**src/rtl/alu_pkg.sv**
```systemverilog
// Shared ALU definitions: command codes, collector states and the operand-need decode.
package alu_pkg;

   localparam int OP_W        = 8;
   localparam int CMD_W       = 4;
   localparam int TIMEOUT_CYC = 16;

   localparam logic [CMD_W-1:0] ARI_ADD       = 4'd0;
   localparam logic [CMD_W-1:0] ARI_SUB       = 4'd1;
   localparam logic [CMD_W-1:0] ARI_ADD_CIN   = 4'd2;
   localparam logic [CMD_W-1:0] ARI_SUB_CIN   = 4'd3;
   localparam logic [CMD_W-1:0] ARI_INC_A     = 4'd4;
   localparam logic [CMD_W-1:0] ARI_DEC_A     = 4'd5;
   localparam logic [CMD_W-1:0] ARI_INC_B     = 4'd6;
   localparam logic [CMD_W-1:0] ARI_DEC_B     = 4'd7;
   localparam logic [CMD_W-1:0] ARI_CMP       = 4'd8;
   localparam logic [CMD_W-1:0] ARI_MUL_INC   = 4'd9;
   localparam logic [CMD_W-1:0] ARI_MUL_SHIFT = 4'd10;

   localparam logic [CMD_W-1:0] LOG_AND     = 4'd0;
   localparam logic [CMD_W-1:0] LOG_NAND    = 4'd1;
   localparam logic [CMD_W-1:0] LOG_OR      = 4'd2;
   localparam logic [CMD_W-1:0] LOG_NOR     = 4'd3;
   localparam logic [CMD_W-1:0] LOG_XOR     = 4'd4;
   localparam logic [CMD_W-1:0] LOG_XNOR    = 4'd5;
   localparam logic [CMD_W-1:0] LOG_NOT_A   = 4'd6;
   localparam logic [CMD_W-1:0] LOG_NOT_B   = 4'd7;
   localparam logic [CMD_W-1:0] LOG_SHR1_A  = 4'd8;
   localparam logic [CMD_W-1:0] LOG_SHL1_A  = 4'd9;
   localparam logic [CMD_W-1:0] LOG_SHR1_B  = 4'd10;
   localparam logic [CMD_W-1:0] LOG_SHL1_B  = 4'd11;
   localparam logic [CMD_W-1:0] LOG_ROL_A_B = 4'd12;
   localparam logic [CMD_W-1:0] LOG_ROR_A_B = 4'd13;

   typedef enum logic [1:0] {
      ST_IDLE   = 2'd0,
      ST_WAIT_A = 2'd1,
      ST_WAIT_B = 2'd2,
      ST_ISSUE  = 2'd3
   } coll_state_e;

   function automatic logic cmd_invalid(input logic mode, input logic [CMD_W-1:0] cmd);
      return mode ? (cmd > ARI_MUL_SHIFT) : (cmd > LOG_ROR_A_B);
   endfunction

   // Bit 0 = operand A required, bit 1 = operand B required.
   function automatic logic [1:0] need_ops(input logic mode, input logic [CMD_W-1:0] cmd);
      logic [1:0] need;
      need = 2'b11;
      if (mode) begin
         case (cmd)
            ARI_INC_A, ARI_DEC_A: need = 2'b01;
            ARI_INC_B, ARI_DEC_B: need = 2'b10;
            default:              need = 2'b11;
         endcase
      end else begin
         case (cmd)
            LOG_NOT_A, LOG_SHR1_A, LOG_SHL1_A: need = 2'b01;
            LOG_NOT_B, LOG_SHR1_B, LOG_SHL1_B: need = 2'b10;
            default:                           need = 2'b11;
         endcase
      end
      return need;
   endfunction

endpackage

```
**src/rtl/alu_operand_collector_if.sv**
```systemverilog
// Beat input and ALU issue bundle of the operand collector.
interface alu_operand_collector_if #(
   parameter int N = 8,
   parameter int M = 4
);
   logic         in_valid;
   logic         in_ready;
   logic [1:0]   in_sel;
   logic         in_mode;
   logic [M-1:0] in_cmd;
   logic [N-1:0] in_opa;
   logic [N-1:0] in_opb;
   logic         in_cin;
   logic         out_valid;
   logic         out_ready;
   logic [1:0]   out_inp_valid;
   logic         out_mode;
   logic [M-1:0] out_cmd;
   logic [N-1:0] out_opa;
   logic [N-1:0] out_opb;
   logic         out_cin;
   logic         timeout_err;

   modport master (
      output in_valid, in_sel, in_mode, in_cmd, in_opa, in_opb, in_cin, out_ready,
      input  in_ready, out_valid, out_inp_valid, out_mode, out_cmd, out_opa, out_opb,
             out_cin, timeout_err
   );

   modport slave (
      input  in_valid, in_sel, in_mode, in_cmd, in_opa, in_opb, in_cin, out_ready,
      output in_ready, out_valid, out_inp_valid, out_mode, out_cmd, out_opa, out_opb,
             out_cin, timeout_err
   );
endinterface

```
**src/rtl/alu_window_timer.sv**
```systemverilog
// Second-operand window timer: clear loads "one cycle elapsed", counts while enabled, saturates.
module alu_window_timer #(
   parameter int TIMEOUT = 16
) (
   input  logic clk,
   input  logic reset,
   input  logic clear_i,
   input  logic enable_i,
   output logic expire_o
);
   localparam int W = $clog2(TIMEOUT + 1);

   logic [W-1:0] count_q;

   always_ff @(posedge clk or posedge reset) begin
      if (reset) begin
         count_q <= '0;
      end else if (clear_i) begin
         count_q <= W'(1);
      end else if (enable_i && (count_q != W'(TIMEOUT))) begin
         count_q <= count_q + W'(1);
      end
   end

   // Last cycle of the window; the collector lets a completing beat win over this.
   assign expire_o = enable_i && (count_q >= W'(TIMEOUT - 1));

endmodule

```
**src/rtl/alu_operand_collector.sv**
```systemverilog
// Merges split A/B beats into one ALU issue, with a second-operand timeout.
//   state     | meaning
//   ST_IDLE   | ready for a new op
//   ST_WAIT_A | holding B, waiting for A
//   ST_WAIT_B | holding A, waiting for B
//   ST_ISSUE  | issue presented, held until out_ready
module alu_operand_collector
   import alu_pkg::*;
#(
   parameter int N       = 8,
   parameter int M       = 4,
   parameter int TIMEOUT = 16
) (
   input  logic                    clk,
   input  logic                    reset,
   alu_operand_collector_if.slave  bus
);

   coll_state_e  state_q;
   logic         in_ready_q;
   logic         out_valid_q;
   logic [1:0]   out_inp_valid_q;
   logic         out_mode_q;
   logic [M-1:0] out_cmd_q;
   logic [N-1:0] out_opa_q;
   logic [N-1:0] out_opb_q;
   logic         out_cin_q;
   logic         err_q;

   logic       accept;
   logic [1:0] need;
   logic       split;
   logic       timer_clear;
   logic       timer_en;
   logic       expire;

   assign accept = bus.in_valid && in_ready_q;
   assign need   = need_ops(bus.in_mode, bus.in_cmd);
   // Only valid two-operand commands arriving with exactly one operand wait for a partner.
   assign split  = (need == 2'b11) && !cmd_invalid(bus.in_mode, bus.in_cmd) &&
                   ((bus.in_sel == 2'b01) || (bus.in_sel == 2'b10));

   assign timer_clear = accept && (state_q == ST_IDLE) && split;
   assign timer_en    = (state_q == ST_WAIT_A) || (state_q == ST_WAIT_B);

   alu_window_timer #(.TIMEOUT(TIMEOUT)) u_timer (
      .clk      (clk),
      .reset    (reset),
      .clear_i  (timer_clear),
      .enable_i (timer_en),
      .expire_o (expire)
   );

   always_ff @(posedge clk or posedge reset) begin
      if (reset) begin
         state_q         <= ST_IDLE;
         in_ready_q      <= 1'b0;
         out_valid_q     <= 1'b0;
         out_inp_valid_q <= 2'b00;
         out_mode_q      <= 1'b0;
         out_cmd_q       <= '0;
         out_opa_q       <= '0;
         out_opb_q       <= '0;
         out_cin_q       <= 1'b0;
         err_q           <= 1'b0;
      end else begin
         err_q <= 1'b0;
         case (state_q)
            ST_IDLE: begin
               in_ready_q <= 1'b1;
               if (accept) begin
                  out_mode_q <= bus.in_mode;
                  out_cmd_q  <= bus.in_cmd;
                  out_cin_q  <= bus.in_cin;
                  out_opa_q  <= bus.in_opa;
                  out_opb_q  <= bus.in_opb;
                  if (split) begin
                     state_q <= bus.in_sel[0] ? ST_WAIT_B : ST_WAIT_A;
                  end else begin
                     state_q         <= ST_ISSUE;
                     out_valid_q     <= 1'b1;
                     out_inp_valid_q <= bus.in_sel;
                     in_ready_q      <= 1'b0;
                  end
               end
            end
            ST_WAIT_A: begin
               if (accept && bus.in_sel[0]) begin
                  out_opa_q       <= bus.in_opa;
                  state_q         <= ST_ISSUE;
                  out_valid_q     <= 1'b1;
                  out_inp_valid_q <= 2'b11;
                  in_ready_q      <= 1'b0;
               end else begin
                  if (accept && bus.in_sel[1]) begin
                     out_opb_q <= bus.in_opb;
                  end
                  if (expire) begin
                     state_q <= ST_IDLE;
                     err_q   <= 1'b1;
                  end
               end
            end
            ST_WAIT_B: begin
               if (accept && bus.in_sel[1]) begin
                  out_opb_q       <= bus.in_opb;
                  state_q         <= ST_ISSUE;
                  out_valid_q     <= 1'b1;
                  out_inp_valid_q <= 2'b11;
                  in_ready_q      <= 1'b0;
               end else begin
                  if (accept && bus.in_sel[0]) begin
                     out_opa_q <= bus.in_opa;
                  end
                  if (expire) begin
                     state_q <= ST_IDLE;
                     err_q   <= 1'b1;
                  end
               end
            end
            ST_ISSUE: begin
               if (bus.out_ready) begin
                  state_q         <= ST_IDLE;
                  out_valid_q     <= 1'b0;
                  out_inp_valid_q <= 2'b00;
                  in_ready_q      <= 1'b1;
               end
            end
            default: state_q <= ST_IDLE;
         endcase
      end
   end

   assign bus.in_ready      = in_ready_q;
   assign bus.out_valid     = out_valid_q;
   assign bus.out_inp_valid = out_inp_valid_q;
   assign bus.out_mode      = out_mode_q;
   assign bus.out_cmd       = out_cmd_q;
   assign bus.out_opa       = out_opa_q;
   assign bus.out_opb       = out_opb_q;
   assign bus.out_cin       = out_cin_q;
   assign bus.timeout_err   = err_q;

endmodule

```
**src/flat_wrapper.sv**
```systemverilog
// flat-port wrapper written by rule: the top's interface ports become plain ports
module alu_operand_collector_flat import alu_pkg::*;
#(
   parameter int N       = 8,
   parameter int M       = 4,
   parameter int TIMEOUT = 16
)
  (clk, reset, bus_in_valid, bus_in_sel, bus_in_mode, bus_in_cmd, bus_in_opa, bus_in_opb, bus_in_cin, bus_out_ready, bus_in_ready, bus_out_valid, bus_out_inp_valid, bus_out_mode, bus_out_cmd, bus_out_opa, bus_out_opb, bus_out_cin, bus_timeout_err);
  alu_operand_collector_if #(.N(N), .M(M)) bus_i ();
  input  logic clk;
  input  logic reset;
  input wire logic [$bits(bus_i.in_valid)-1:0] bus_in_valid;
  input wire logic [$bits(bus_i.in_sel)-1:0] bus_in_sel;
  input wire logic [$bits(bus_i.in_mode)-1:0] bus_in_mode;
  input wire logic [$bits(bus_i.in_cmd)-1:0] bus_in_cmd;
  input wire logic [$bits(bus_i.in_opa)-1:0] bus_in_opa;
  input wire logic [$bits(bus_i.in_opb)-1:0] bus_in_opb;
  input wire logic [$bits(bus_i.in_cin)-1:0] bus_in_cin;
  input wire logic [$bits(bus_i.out_ready)-1:0] bus_out_ready;
  output wire logic [$bits(bus_i.in_ready)-1:0] bus_in_ready;
  output wire logic [$bits(bus_i.out_valid)-1:0] bus_out_valid;
  output wire logic [$bits(bus_i.out_inp_valid)-1:0] bus_out_inp_valid;
  output wire logic [$bits(bus_i.out_mode)-1:0] bus_out_mode;
  output wire logic [$bits(bus_i.out_cmd)-1:0] bus_out_cmd;
  output wire logic [$bits(bus_i.out_opa)-1:0] bus_out_opa;
  output wire logic [$bits(bus_i.out_opb)-1:0] bus_out_opb;
  output wire logic [$bits(bus_i.out_cin)-1:0] bus_out_cin;
  output wire logic [$bits(bus_i.timeout_err)-1:0] bus_timeout_err;
  assign bus_i.in_valid = bus_in_valid;
  assign bus_i.in_sel = bus_in_sel;
  assign bus_i.in_mode = bus_in_mode;
  assign bus_i.in_cmd = bus_in_cmd;
  assign bus_i.in_opa = bus_in_opa;
  assign bus_i.in_opb = bus_in_opb;
  assign bus_i.in_cin = bus_in_cin;
  assign bus_i.out_ready = bus_out_ready;
  assign bus_in_ready = bus_i.in_ready;
  assign bus_out_valid = bus_i.out_valid;
  assign bus_out_inp_valid = bus_i.out_inp_valid;
  assign bus_out_mode = bus_i.out_mode;
  assign bus_out_cmd = bus_i.out_cmd;
  assign bus_out_opa = bus_i.out_opa;
  assign bus_out_opb = bus_i.out_opb;
  assign bus_out_cin = bus_i.out_cin;
  assign bus_timeout_err = bus_i.timeout_err;
  alu_operand_collector #(.N(N), .M(M), .TIMEOUT(TIMEOUT)) u_core (.clk(clk), .reset(reset), .bus(bus_i));
endmodule
```
**config.mk**
```make
export PLATFORM = ihp-sg13g2
export DESIGN_NAME = alu_operand_collector_flat
export DESIGN_NICKNAME = d
export VERILOG_FILES = /design/src/rtl/alu_pkg.sv /design/src/rtl/alu_operand_collector_if.sv /design/src/rtl/alu_window_timer.sv /design/src/rtl/alu_operand_collector.sv /design/src/flat_wrapper.sv
export SDC_FILE = /design/constraint.sdc
export NUM_CORES = 1
export LEC_CHECK = 0
export ABC_AREA = 1
export BUFFER_PORTS_ARGS = -buffer_cell sg13g2_buf_2
export CAP_MARGIN = 15
export CORE_AREA = 22 22 113 116
export DETAILED_ROUTE_END_ITERATION = 8
export DIE_AREA = 0 0 135 138
export GPL_TIMING_DRIVEN = 0
export PLACE_DENSITY = 0.69
export SLEW_MARGIN = 20
export SYNTH_ARGS = -nofsm -noshare
export SYNTH_HDL_FRONTEND = slang
export SYNTH_SLANG_ARGS = --single-unit
```
**constraint.sdc**
```tcl
create_clock -name clk -period 2 [get_ports clk]
set_input_delay 0.4 -clock clk [delete_from_list [all_inputs] [get_ports clk]]
set_output_delay 0.4 -clock clk [all_outputs]
set_load 0.005 [all_outputs]
```
==> impl_metrics.py, run 1 <==
metrics = {
    "route": {
        "highest-signal-layer": "Metal4",
        "antenna_violating_nets_post_route": 0,
        "route.detailed.drc": 0,
        "routedWlPerCell_um": 21.5,
        "drt_wl_total_um": 5740,
        "iteration_0_drc_count_of_the_detailed_router": 44,
        "routed-wl-metal3_um": 2670,
        "via_per_inst": 4.96,
        "route.metal4.wl_um": 4,
        "routedLengthmetal2_um": 3070,
        "drt_pre_antenna_iters": 3,
        "detailroute.via_count": 1325,
    },
    "critical_path": {
        "critical_path.slowest_cell": "sg13g2_buf_1",
        "end_kind": "flip-flop",
        "critical_path.cell_chain": "buf_2, nand2_1, inv_1, nand2_2, buf_1, o21ai_1, nand2_2, buf_8, buf_1, o21ai_1",
        "worst-path-max-fanout": 8,
        "critPathMaxStageDelay_ns": 0.17,
        "cp.required_ns": 2.08,
        "critical_path.startpoint_type": "input pin",
        "timing.critical_path.arrival_ns": 1.47,
        "worstSetupPathType": "in2reg",
    },
    "flow_run": {
        "max_cap_viol_count": 0,
    },
    "power": {
        "cellPowerDensity_nw_per_um2": 725,
        "pwr-share-clk_pct": 12.7,
        "p_int_w": 0.00198,
        "seq_power_share_pct": 55.8,
        "power_w": 0.00268,
        "fraction_of_power_consumed_by_combinational_cells_pct": 31.5,
        "sw_frac_of_total_pct": 26.1,
        "power.ir.vdd_worst_uv": 5850,
        "switchingPower_w": 0.000698,
        "p_leak_nw": 297,
    },
    "layout": {
        "area_delta_synth_final_pct": 23.8,
        "nets": 291,
        "design_area_um2": 3690,
        "antenna_cells_inserted": 0,
        "post_layout_utilization_of_the_core_pct": 44.9,
        "layout-drive-gt1-share_pct": 28.8,
    },
    "die": {
        "tap_cells": 0,
        "rows": 24,
        "die_height_um": 138,
        "fp.dieArea_um2": 18600,
        "core_um2": 8230,
        "io-pin-count": 55,
        "start_util_pct": 36.2,
        "die_width_um": 135,
    },
    "logic_synthesis": {
        "synth.avg_cell_area_um2": 15.7,
        "yosys_register_bits": 34,
        "yosysSeqAreaShare_pct": 55.8,
        "number_of_library_cell_types_mapped_by_synthesis": 19,
        "yosys-top-cells-area": "sg13g2_dfrbpq_1 (56%), sg13g2_nand2_1 (13%), sg13g2_o21ai_1 (6.4%)",
        "syn-cell-area_um2": 2980,
        "ys_warn_count": 1,
        "synthesis.nets": 218,
        "synth.largest_area_cell": "sg13g2_dfrbpq_1",
        "yosys.area.top_type_share_pct": 55.8,
        "postSynthCellCount": 190,
        "synth_top_flop_cell": "sg13g2_dfrbpq_1",
    },
    "timing": {
        "setup_tns_ns": 0,
        "timing_hold_violations_final": 0,
        "finalClockSkew_ns": 0.00559,
        "post_route_fraction_of_the_period_consumed_by_the_critical_path_pct": 69.6,
        "fmaxAchievable_mhz": 718,
        "drv_fanout": 0,
        "rsz0062_at_grt": "false",
        "tightest_slew_ns": 0.242,
        "final-setup-viol-count": 0,
        "timing_max_transition_violations_final": 0,
        "max_slew_margin_pct": 90.3,
        "min_period_ns": 1.39,
    },
    "clock_tree": {
        "clock_latency_ns": 0.22,
        "clock_tree.root_cell": "sg13g2_buf_4",
        "cts_buffers": 9,
        "clkTransAtPathRegs_ns": 0.04,
        "cts_post_setup_buffers_inserted": 0,
        "cts.sinks": 34,
        "cts_resized": 0,
        "cts-htree-levels": 3,
        "number_of_hold_repair_buffers_added_at_the_cts_stage": 0,
        "cts.path.max_buffers": 2,
        "tritoncts": "built",
    },
    "placement": {
        "dpl-instance-area_um2": 3530,
        "io_buffers": 54,
        "hpwl_after_dpl_um": 4640,
        "gp_congestion": 0.541,
    },
    "grt": {
        "grt_pass1_vias": 1361,
        "initial_antenna_violation_count": 0,
        "gr-usage-all-layers_pct": 4.41,
        "grt_overflow_total": 0,
        "grt_pass1_wl_um": 8780,
        "largest_net_degree_at_the_start_of_global_routing": 9,
    },
    "run_status": {
        "status": "finished, final reports clean",
    },
    "hold_path": {
        "worstHoldPathType": "reg2reg",
    },
}
-- metal layers --
layer	vias to the layer above	global-route usage [%]
Metal2	551	10.6
Metal4	0	0
Metal3	2	7.38
Metal5	-	0
Metal1	772	-
-- cell families (layout without fill, tap and decap cells) --
kind of cell	Yosys count	after routing	synth area share, %
AND/OR/NAND/NOR	93	93	24.8
flip-flops	34	34	55.8
buffers and inverters	31	108	6.93
AO/OA/AOI/OAI	23	23	7.00
XOR/XNOR	3	3	1.46
multiplexers	6	6	4.01
-- power by group through the flow --
stage	Sequential, W	Combinational, W	Clock [W]
2_1_floorplan	0.00150	0.000521	0
3_3_place_gp	0.00150	0.000837	0
3_5_place_dp	0.00150	0.000869	0
4_1_cts	0.00150	0.000867	0.000354
5_1_grt	0.00152	0.000956	0.000383
6_report	0.00149	0.000843	0.000341
-- placed cells by master, fill, tap and decap left out --
cell             netlist  layout
sg13g2_buf_8           2       2
sg13g2_nor2_1         15      15
sg13g2_nor3_1          1       1
sg13g2_nand2_1        53      53
sg13g2_nand2_2         3       3
sg13g2_inv_1          28      34
sg13g2_dfrbpq_1       34      34
sg13g2_o21ai_1        21      21
sg13g2_and3_1          1       1
sg13g2_a21oi_1         2       2
sg13g2_nand3_1         8       8
sg13g2_inv_2           1       1
sg13g2_buf_2           0      54
sg13g2_nand2b_1        1       1
sg13g2_nor2_2          2       2
sg13g2_nand3b_1        1       1
sg13g2_nor2b_1         7       7
sg13g2_buf_1           0       8
sg13g2_mux2_2          6       6
sg13g2_xnor2_1         3       3
sg13g2_nand4_1         1       1
sg13g2_buf_4           0       9
-- state kept, by name (all words and copies together) (netlist names) --
signal / cells
u_core.bus.out_opa: 8
u_core.bus.out_opb: 8
u_core.u_timer.count_q: 5
u_core.bus.out_cmd: 4
u_core.bus.out_inp_valid: 2
u_core.state_q: 2
u_core.bus.in_ready: 1
u_core.bus.out_cin: 1
u_core.bus.out_mode: 1
u_core.bus.out_valid: 1
u_core.bus.timeout_err: 1
-- synth_stat cells, drive strengths merged (2+ instances only) --
cell	n
a21oi	2
buf	2
dfrbpq	34
inv	29
mux2	6
nand2	56
nand3	8
nor2	17
nor2b	7
o21ai	21
xnor2	3
-- stage by stage --
step / std cells / hold slack, ns / worst slack (ns)
3_5_place_dp: 252 / 0.277 / 0.368
3_3_place_gp: 244 / 0.275 / 0.499
5_1_grt: 267 / 0.305 / 0.466
4_1_cts: 267 / 0.290 / 0.602
6_report: 267 / 0.288 / 0.607
2_1_floorplan: 190 / 0.274 / 0.803
-- worst paths after layout --
kind	start	slack, ns	cells after the start	to
min reg2reg	u_core.bus.out_opa[5]	0.29	2	u_core.bus.out_opa[5]
max in group asynchronous	reset	1.07	4	u_core.bus.out_opa[6]
max	bus_in_valid	0.61	10	u_core.bus.out_opb[1]
max reg2reg	u_core.state_q[1]	0.63	8	u_core.bus.out_opb[1]
min in group asynchronous	reset	0.59	3	u_core.u_timer.count_q[2]
min	u_core.bus.out_opa[5]	0.29	2	u_core.bus.out_opa[5]
-- layout make-up --
class	count	area (um^2)
inverter	29	160
clock buffer	9	131
sequential	34	1670
timing repair buffer	62	548
fill	531	4540
clock inverter	6	32.7
buffer	2	47.2
multi-input combinational	125	1110
-- critical path, delay by kind of cell --
family	cells	cell delay (ns)
buffers and inverters	5	0.57
AND/OR/NAND/NOR	3	0.30
AO/OA/AOI/OAI	2	0.21
Power figures use the tool's default switching activity.
==> run 2: changes to the inputs <==
--- a/config.mk
+++ b/config.mk
@@ -12,7 +12,7 @@
 export DETAILED_ROUTE_END_ITERATION = 8
 export DIE_AREA = 0 0 135 138
 export GPL_TIMING_DRIVEN = 0
-export PLACE_DENSITY = 0.69
+export PLACE_DENSITY = 0.71
 export SLEW_MARGIN = 20
 export SYNTH_ARGS = -nofsm -noshare
 export SYNTH_HDL_FRONTEND = slang
==> constraint.sdc (replaced) <==
create_clock -name clk -period 1.1 [get_ports clk]
set_input_delay 0.22 -clock clk [delete_from_list [all_inputs] [get_ports clk]]
set_output_delay 0.22 -clock clk [all_outputs]
set_load 0.005 [all_outputs]
==> impl_metrics.py, run 2 (synthesized netlist as in run 1, its figures left out) <==
metrics = {
    "die": {
        "core_um2": 8230,
        "start_util_pct": 36.2,
        "rows": 24,
        "fp.dieArea_um2": 18600,
        "die_width_um": 135,
        "die_height_um": 138,
        "io-pin-count": 55,
        "tap_cells": 0,
    },
    "route": {
        "routedWlPerCell_um": 21.3,
        "route.detailed.drc": 0,
        "detailroute.via_count": 1368,
        "antenna_violating_nets_post_route": 0,
        "iteration_0_drc_count_of_the_detailed_router": 27,
        "drt_wl_total_um": 5830,
        "drt_pre_antenna_iters": 4,
        "via_per_inst": 4.99,
    },
    "hold_path": {
        "hold_endpoint": "u_core.bus.out_opa[5]",
        "whs_path_depth": 3,
        "worstHoldPathType": "in2reg",
        "min-delay-start": "bus_in_opa[5]",
    },
    "critical_path": {
        "critical_path.reg2reg.endpoint": "u_core.bus.out_opa[5]",
        "r2r_setup_slack_ns": 0.08,
        "ff2ff_path_depth": 9,
        "rr_startpoint": "u_core.bus.in_ready",
        "worstSetupPathType": "reg2reg",
        "end_kind": "flip-flop",
        "timing.critical_path.arrival_ns": 1.11,
        "worst-path-max-fanout": 8,
        "critical_path.startpoint_type": "flip-flop",
        "cp.required_ns": 1.20,
    },
    "placement": {
        "dpl-instance-area_um2": 3530,
        "numPlacedInstances": 252,
        "io_buffers": 54,
        "hpwl_after_dpl_um": 4580,
        "gp_congestion": 0.535,
    },
    "layout": {
        "antenna_cells_inserted": 0,
        "layout-drive-gt1-share_pct": 32.5,
        "filler_cell_count": 483,
        "area_delta_synth_final_pct": 27.4,
        "layout.cells.most_common": "sg13g2_buf_2",
        "layout.cells.non_filler": 274,
        "final_cell_mix": "sg13g2_buf_2 (54), sg13g2_nand2_1 (52), sg13g2_inv_1 (32)",
        "design_area_um2": 3800,
        "nets": 298,
    },
    "run_status": {
        "status": "finished, final reports clean",
    },
    "power": {
        "power.ir.vdd_worst_uv": 9870,
        "power_w": 0.00500,
        "cellPowerDensity_nw_per_um2": 1310,
        "p_leak_nw": 300,
    },
    "timing": {
        "timing_max_transition_violations_final": 0,
        "hold_ws_ns": 0.166,
        "drv_fanout": 0,
        "min_period_ns": 1.02,
        "post_route_fraction_of_the_period_consumed_by_the_critical_path_pct": 92.4,
        "final-setup-viol-count": 0,
        "setup_tns_ns": 0,
        "tightest_slew_ns": 0.224,
        "fmaxAchievable_mhz": 984,
        "finalClockSkew_ns": 0.00519,
        "timing_hold_violations_final": 0,
        "rsz0062_at_grt": "true",
        "max_slew_margin_pct": 91.1,
    },
    "clock_tree": {
        "cts.sinks": 34,
        "tritoncts": "built",
        "cts.path.max_buffers": 2,
        "clock_tree.root_cell": "sg13g2_buf_4",
        "cts_buffers": 9,
        "cts-htree-levels": 3,
        "clkTransAtPathRegs_ns": 0.04,
        "number_of_hold_repair_buffers_added_at_the_cts_stage": 0,
        "clock_latency_ns": 0.22,
    },
    "grt": {
        "gr-usage-all-layers_pct": 4.42,
        "grt_pass1_wl_um": 8880,
        "grt_overflow_total": 0,
        "grt_pass1_vias": 1469,
        "largest_net_degree_at_the_start_of_global_routing": 9,
        "initial_antenna_violation_count": 0,
    },
    "flow_run": {
        "max_cap_viol_count": 0,
    },
}
## run 2: critical path: stages (launching register included)
cell,delay [ns]
sg13g2_dfrbpq_2,0.20
sg13g2_nand2_2,0.08
sg13g2_inv_2,0.05
sg13g2_nand2_2,0.06
sg13g2_buf_8,0.09
sg13g2_o21ai_1,0.05
sg13g2_nand2_2,0.09
sg13g2_buf_8,0.09
sg13g2_buf_4,0.09
sg13g2_o21ai_1,0.09
## run 2: worst max-delay path by stage
stage	startpoint	end	depth (start not counted)
CTS	u_core.state_q[1]	u_core.bus.out_opa[5]	8
detailed placement	bus_in_valid	u_core.bus.out_opb[1]	10
floorplan	reset	u_core.bus.in_ready	1
global route	u_core.bus.in_ready	u_core.bus.out_opa[5]	9
global placement	reset	u_core.state_q[0]	2
finish	u_core.bus.in_ready	u_core.bus.out_opa[5]	9
## run 2: power by group
group,switching [W],internal [W]
Clock,0.000298,0.000316
Combinational,0.000804,0.000842
Sequential,0.000208,0.00253
Total,0.00131,0.00369
## run 2: area by class of cell
type	instances	area (um^2)	share of cell area, %
Timing Repair Buffer	69	630	16.6
Inverter	29	163	4.30
Clock buffer	9	131	3.44
Buffer	2	47.2	1.24
Multi-Input combinational cell	125	1120	29.6
Sequential cell	34	1670	44.0
Clock inverter	6	32.7	0.860
## run 2: layer usage
metal	up-vias	track usage (%)	part of all wire, %	routed length (um)
Metal1	786	-	-	-
Metal3	11	7.49	46	2670
Metal5	-	0	0	0
Metal2	571	10.5	53	3100
Metal4	0	0.0248	0.94	55
## run 2: per-stage QoR
step                setup WS (ns)  utilization (%)
floorplan                  0.0825                -
global placement           -0.201             42.2
detailed placement         -0.349             42.9
CTS                      0.000478             45.7
global route              -0.0132             46.2
finish                     0.0837             46.2
## run 2: what timing repair did
| action | CTS | global route |
|---|---|---|
| endpoints found under the setup margin | 19 | 17 |
| pin swaps | 3 | 6 |
| resized for setup | 10 | 6 |
| setup buffers | 4 | 3 |
| gates cloned | 0 | 0 |
==> run 3: changes to the inputs <==
--- a/config.mk
+++ b/config.mk
@@ -13,6 +13,7 @@
 export DIE_AREA = 0 0 135 138
 export GPL_TIMING_DRIVEN = 0
 export PLACE_DENSITY = 0.71
+export RECOVER_POWER = 100
 export SLEW_MARGIN = 20
 export SYNTH_ARGS = -nofsm -noshare
 export SYNTH_HDL_FRONTEND = slang
==> impl_metrics.py, run 3 (synthesized netlist as in run 1, its figures left out) <==
metrics = {
    "run_status": {
        "status": "finished, final reports clean",
    },
    "grt": {
        "largest_net_degree_at_the_start_of_global_routing": 9,
        "grt_pass1_wl_um": 8880,
        "initial_antenna_violation_count": 0,
        "grt_pass1_vias": 1469,
        "grt_overflow_total": 0,
        "gr-usage-all-layers_pct": 4.42,
    },
    "die": {
        "tap_cells": 0,
        "core_um2": 8230,
        "die_width_um": 135,
        "start_util_pct": 36.2,
        "die_height_um": 138,
        "io-pin-count": 55,
        "rows": 24,
        "fp.dieArea_um2": 18600,
    },
    "layout": {
        "nets": 298,
        "design_area_um2": 3760,
        "area_delta_synth_final_pct": 26.0,
        "final_cell_mix": "sg13g2_nand2_1 (52), sg13g2_buf_1 (34), sg13g2_inv_1 (32), sg13g2_buf_2 (32), sg13g2_dfrbpq_1 (31)",
        "layout-drive-gt1-share_pct": 24.5,
        "layout.cells.non_filler": 274,
        "antenna_cells_inserted": 0,
        "layout.cells.most_common": "sg13g2_nand2_1",
        "filler_cell_count": 496,
    },
    "clock_tree": {
        "clock_tree.root_cell": "sg13g2_buf_4",
        "clock_latency_ns": 0.22,
        "tritoncts": "built",
        "cts.path.max_buffers": 2,
        "cts_buffers": 9,
        "cts-htree-levels": 3,
        "clkTransAtPathRegs_ns": 0.04,
        "cts.sinks": 34,
    },
    "timing": {
        "timing_max_transition_violations_final": 0,
        "timing_hold_violations_final": 0,
        "min_period_ns": 1.02,
        "fmaxAchievable_mhz": 982,
        "final-setup-viol-count": 0,
        "max_slew_margin_pct": 91.0,
        "drv_fanout": 0,
        "finalClockSkew_ns": 0.00519,
        "post_route_fraction_of_the_period_consumed_by_the_critical_path_pct": 92.6,
        "hold_ws_ns": 0.166,
        "tightest_slew_ns": 0.226,
        "finalWorstSetupSlack_ns": 0.0819,
        "rsz0062_at_grt": "true",
    },
    "critical_path": {
        "worstSetupPathType": "reg2reg",
        "timing.critical_path.arrival_ns": 1.11,
        "critical_path.startpoint_type": "flip-flop",
        "worst-path-max-fanout": 8,
        "end_kind": "flip-flop",
        "cp.required_ns": 1.20,
    },
    "route": {
        "route.metal4.wl_um": 57,
        "routedWlPerCell_um": 21.2,
        "via_per_inst": 4.95,
        "routedLengthmetal2_um": 3100,
        "antenna_violating_nets_post_route": 0,
        "drt_wl_total_um": 5810,
        "route.detailed.drc": 0,
        "drt_pre_antenna_iters": 4,
        "routed-wl-metal3_um": 2660,
        "iteration_0_drc_count_of_the_detailed_router": 28,
        "detailroute.via_count": 1356,
        "highest-signal-layer": "Metal4",
    },
    "power": {
        "power.ir.vdd_worst_uv": 12100,
        "power_w": 0.00491,
        "cellPowerDensity_nw_per_um2": 1310,
        "p_leak_nw": 299,
    },
    "placement": {
        "numPlacedInstances": 252,
        "io_buffers": 54,
        "dp_worst_setup_slack_ns": -0.349,
        "gp_congestion": 0.535,
        "hpwl_after_dpl_um": 4580,
        "dpl-instance-area_um2": 3530,
    },
    "hold_path": {
        "worstHoldPathType": "in2reg",
    },
    "flow_run": {
        "max_cap_viol_count": 0,
    },
}
-- run 3: cell types whose count changed in the layout (fill, tap and decap cells not counted) --
cell,previous run,this run
sg13g2_buf_2,54,32
sg13g2_buf_1,12,34
-- run 3: critical path, cell delays in order, from the launching register on --
cell	delay (ns)
sg13g2_dfrbpq_2	0.20
sg13g2_nand2_2	0.08
sg13g2_inv_2	0.05
sg13g2_nand2_2	0.06
sg13g2_buf_8	0.09
sg13g2_o21ai_1	0.05
sg13g2_nand2_2	0.10
sg13g2_buf_8	0.09
sg13g2_buf_4	0.09
sg13g2_o21ai_1	0.09
-- run 3: worst paths after layout --
path | startpoint | to | slack, ns | cells past startpoint
worst max register to register | u_core.bus.in_ready | u_core.bus.out_opa[5] | 0.08 | 9
worst min register to register | u_core.bus.out_inp_valid[0] | u_core.bus.out_inp_valid[0] | 0.29 | 2
worst max-delay path | u_core.bus.in_ready | u_core.bus.out_opa[5] | 0.08 | 9
max in group asynchronous | reset | u_core.bus.out_inp_valid[0] | 0.36 | 4
worst min-delay path | bus_in_opa[5] | u_core.bus.out_opa[5] | 0.17 | 3
min in group asynchronous | reset | u_core.u_timer.count_q[3] | 0.35 | 3
-- run 3: final cells by class --
cell class / instances / area [um^2] / area share [%]
multi-input cells: 125 / 1120 / 29.9
repair buffers: 69 / 590 / 15.7
clock buffers: 9 / 131 / 3.47
clock inverters: 6 / 32.7 / 0.869
plain buffers: 2 / 47.2 / 1.25
flip-flops and latches: 34 / 1670 / 44.4
inverters: 29 / 163 / 4.34
-- run 3: power by group --
group	switching [W]	internal [W]
registers	0.000202	0.00253
clock network	0.000299	0.000316
logic	0.000801	0.000769
-- run 3: repair_timing --
item	4_1_cts	5_1_grt
setup buffers	4	3
gates resized for setup	10	6
hold buffers	0	0
pin swaps	3	6
setup endpoints to repair	19	17
-- run 3: through the flow --
stage	utilization, %	setup TNS [ns]
finish	45.7	0
floorplan	-	0
detailed placement	42.9	-4.98
global placement	42.2	-8.13
CTS	45.7	0
global route	45.7	-0.0132
-- run 3: layer usage --
metal   global-route usage (%)  vias to the layer above
Metal5                       0                        -
Metal4                  0.0248                        0
Metal3                    7.49                       10
Metal2                    10.5                      560
Metal1                       -                      786
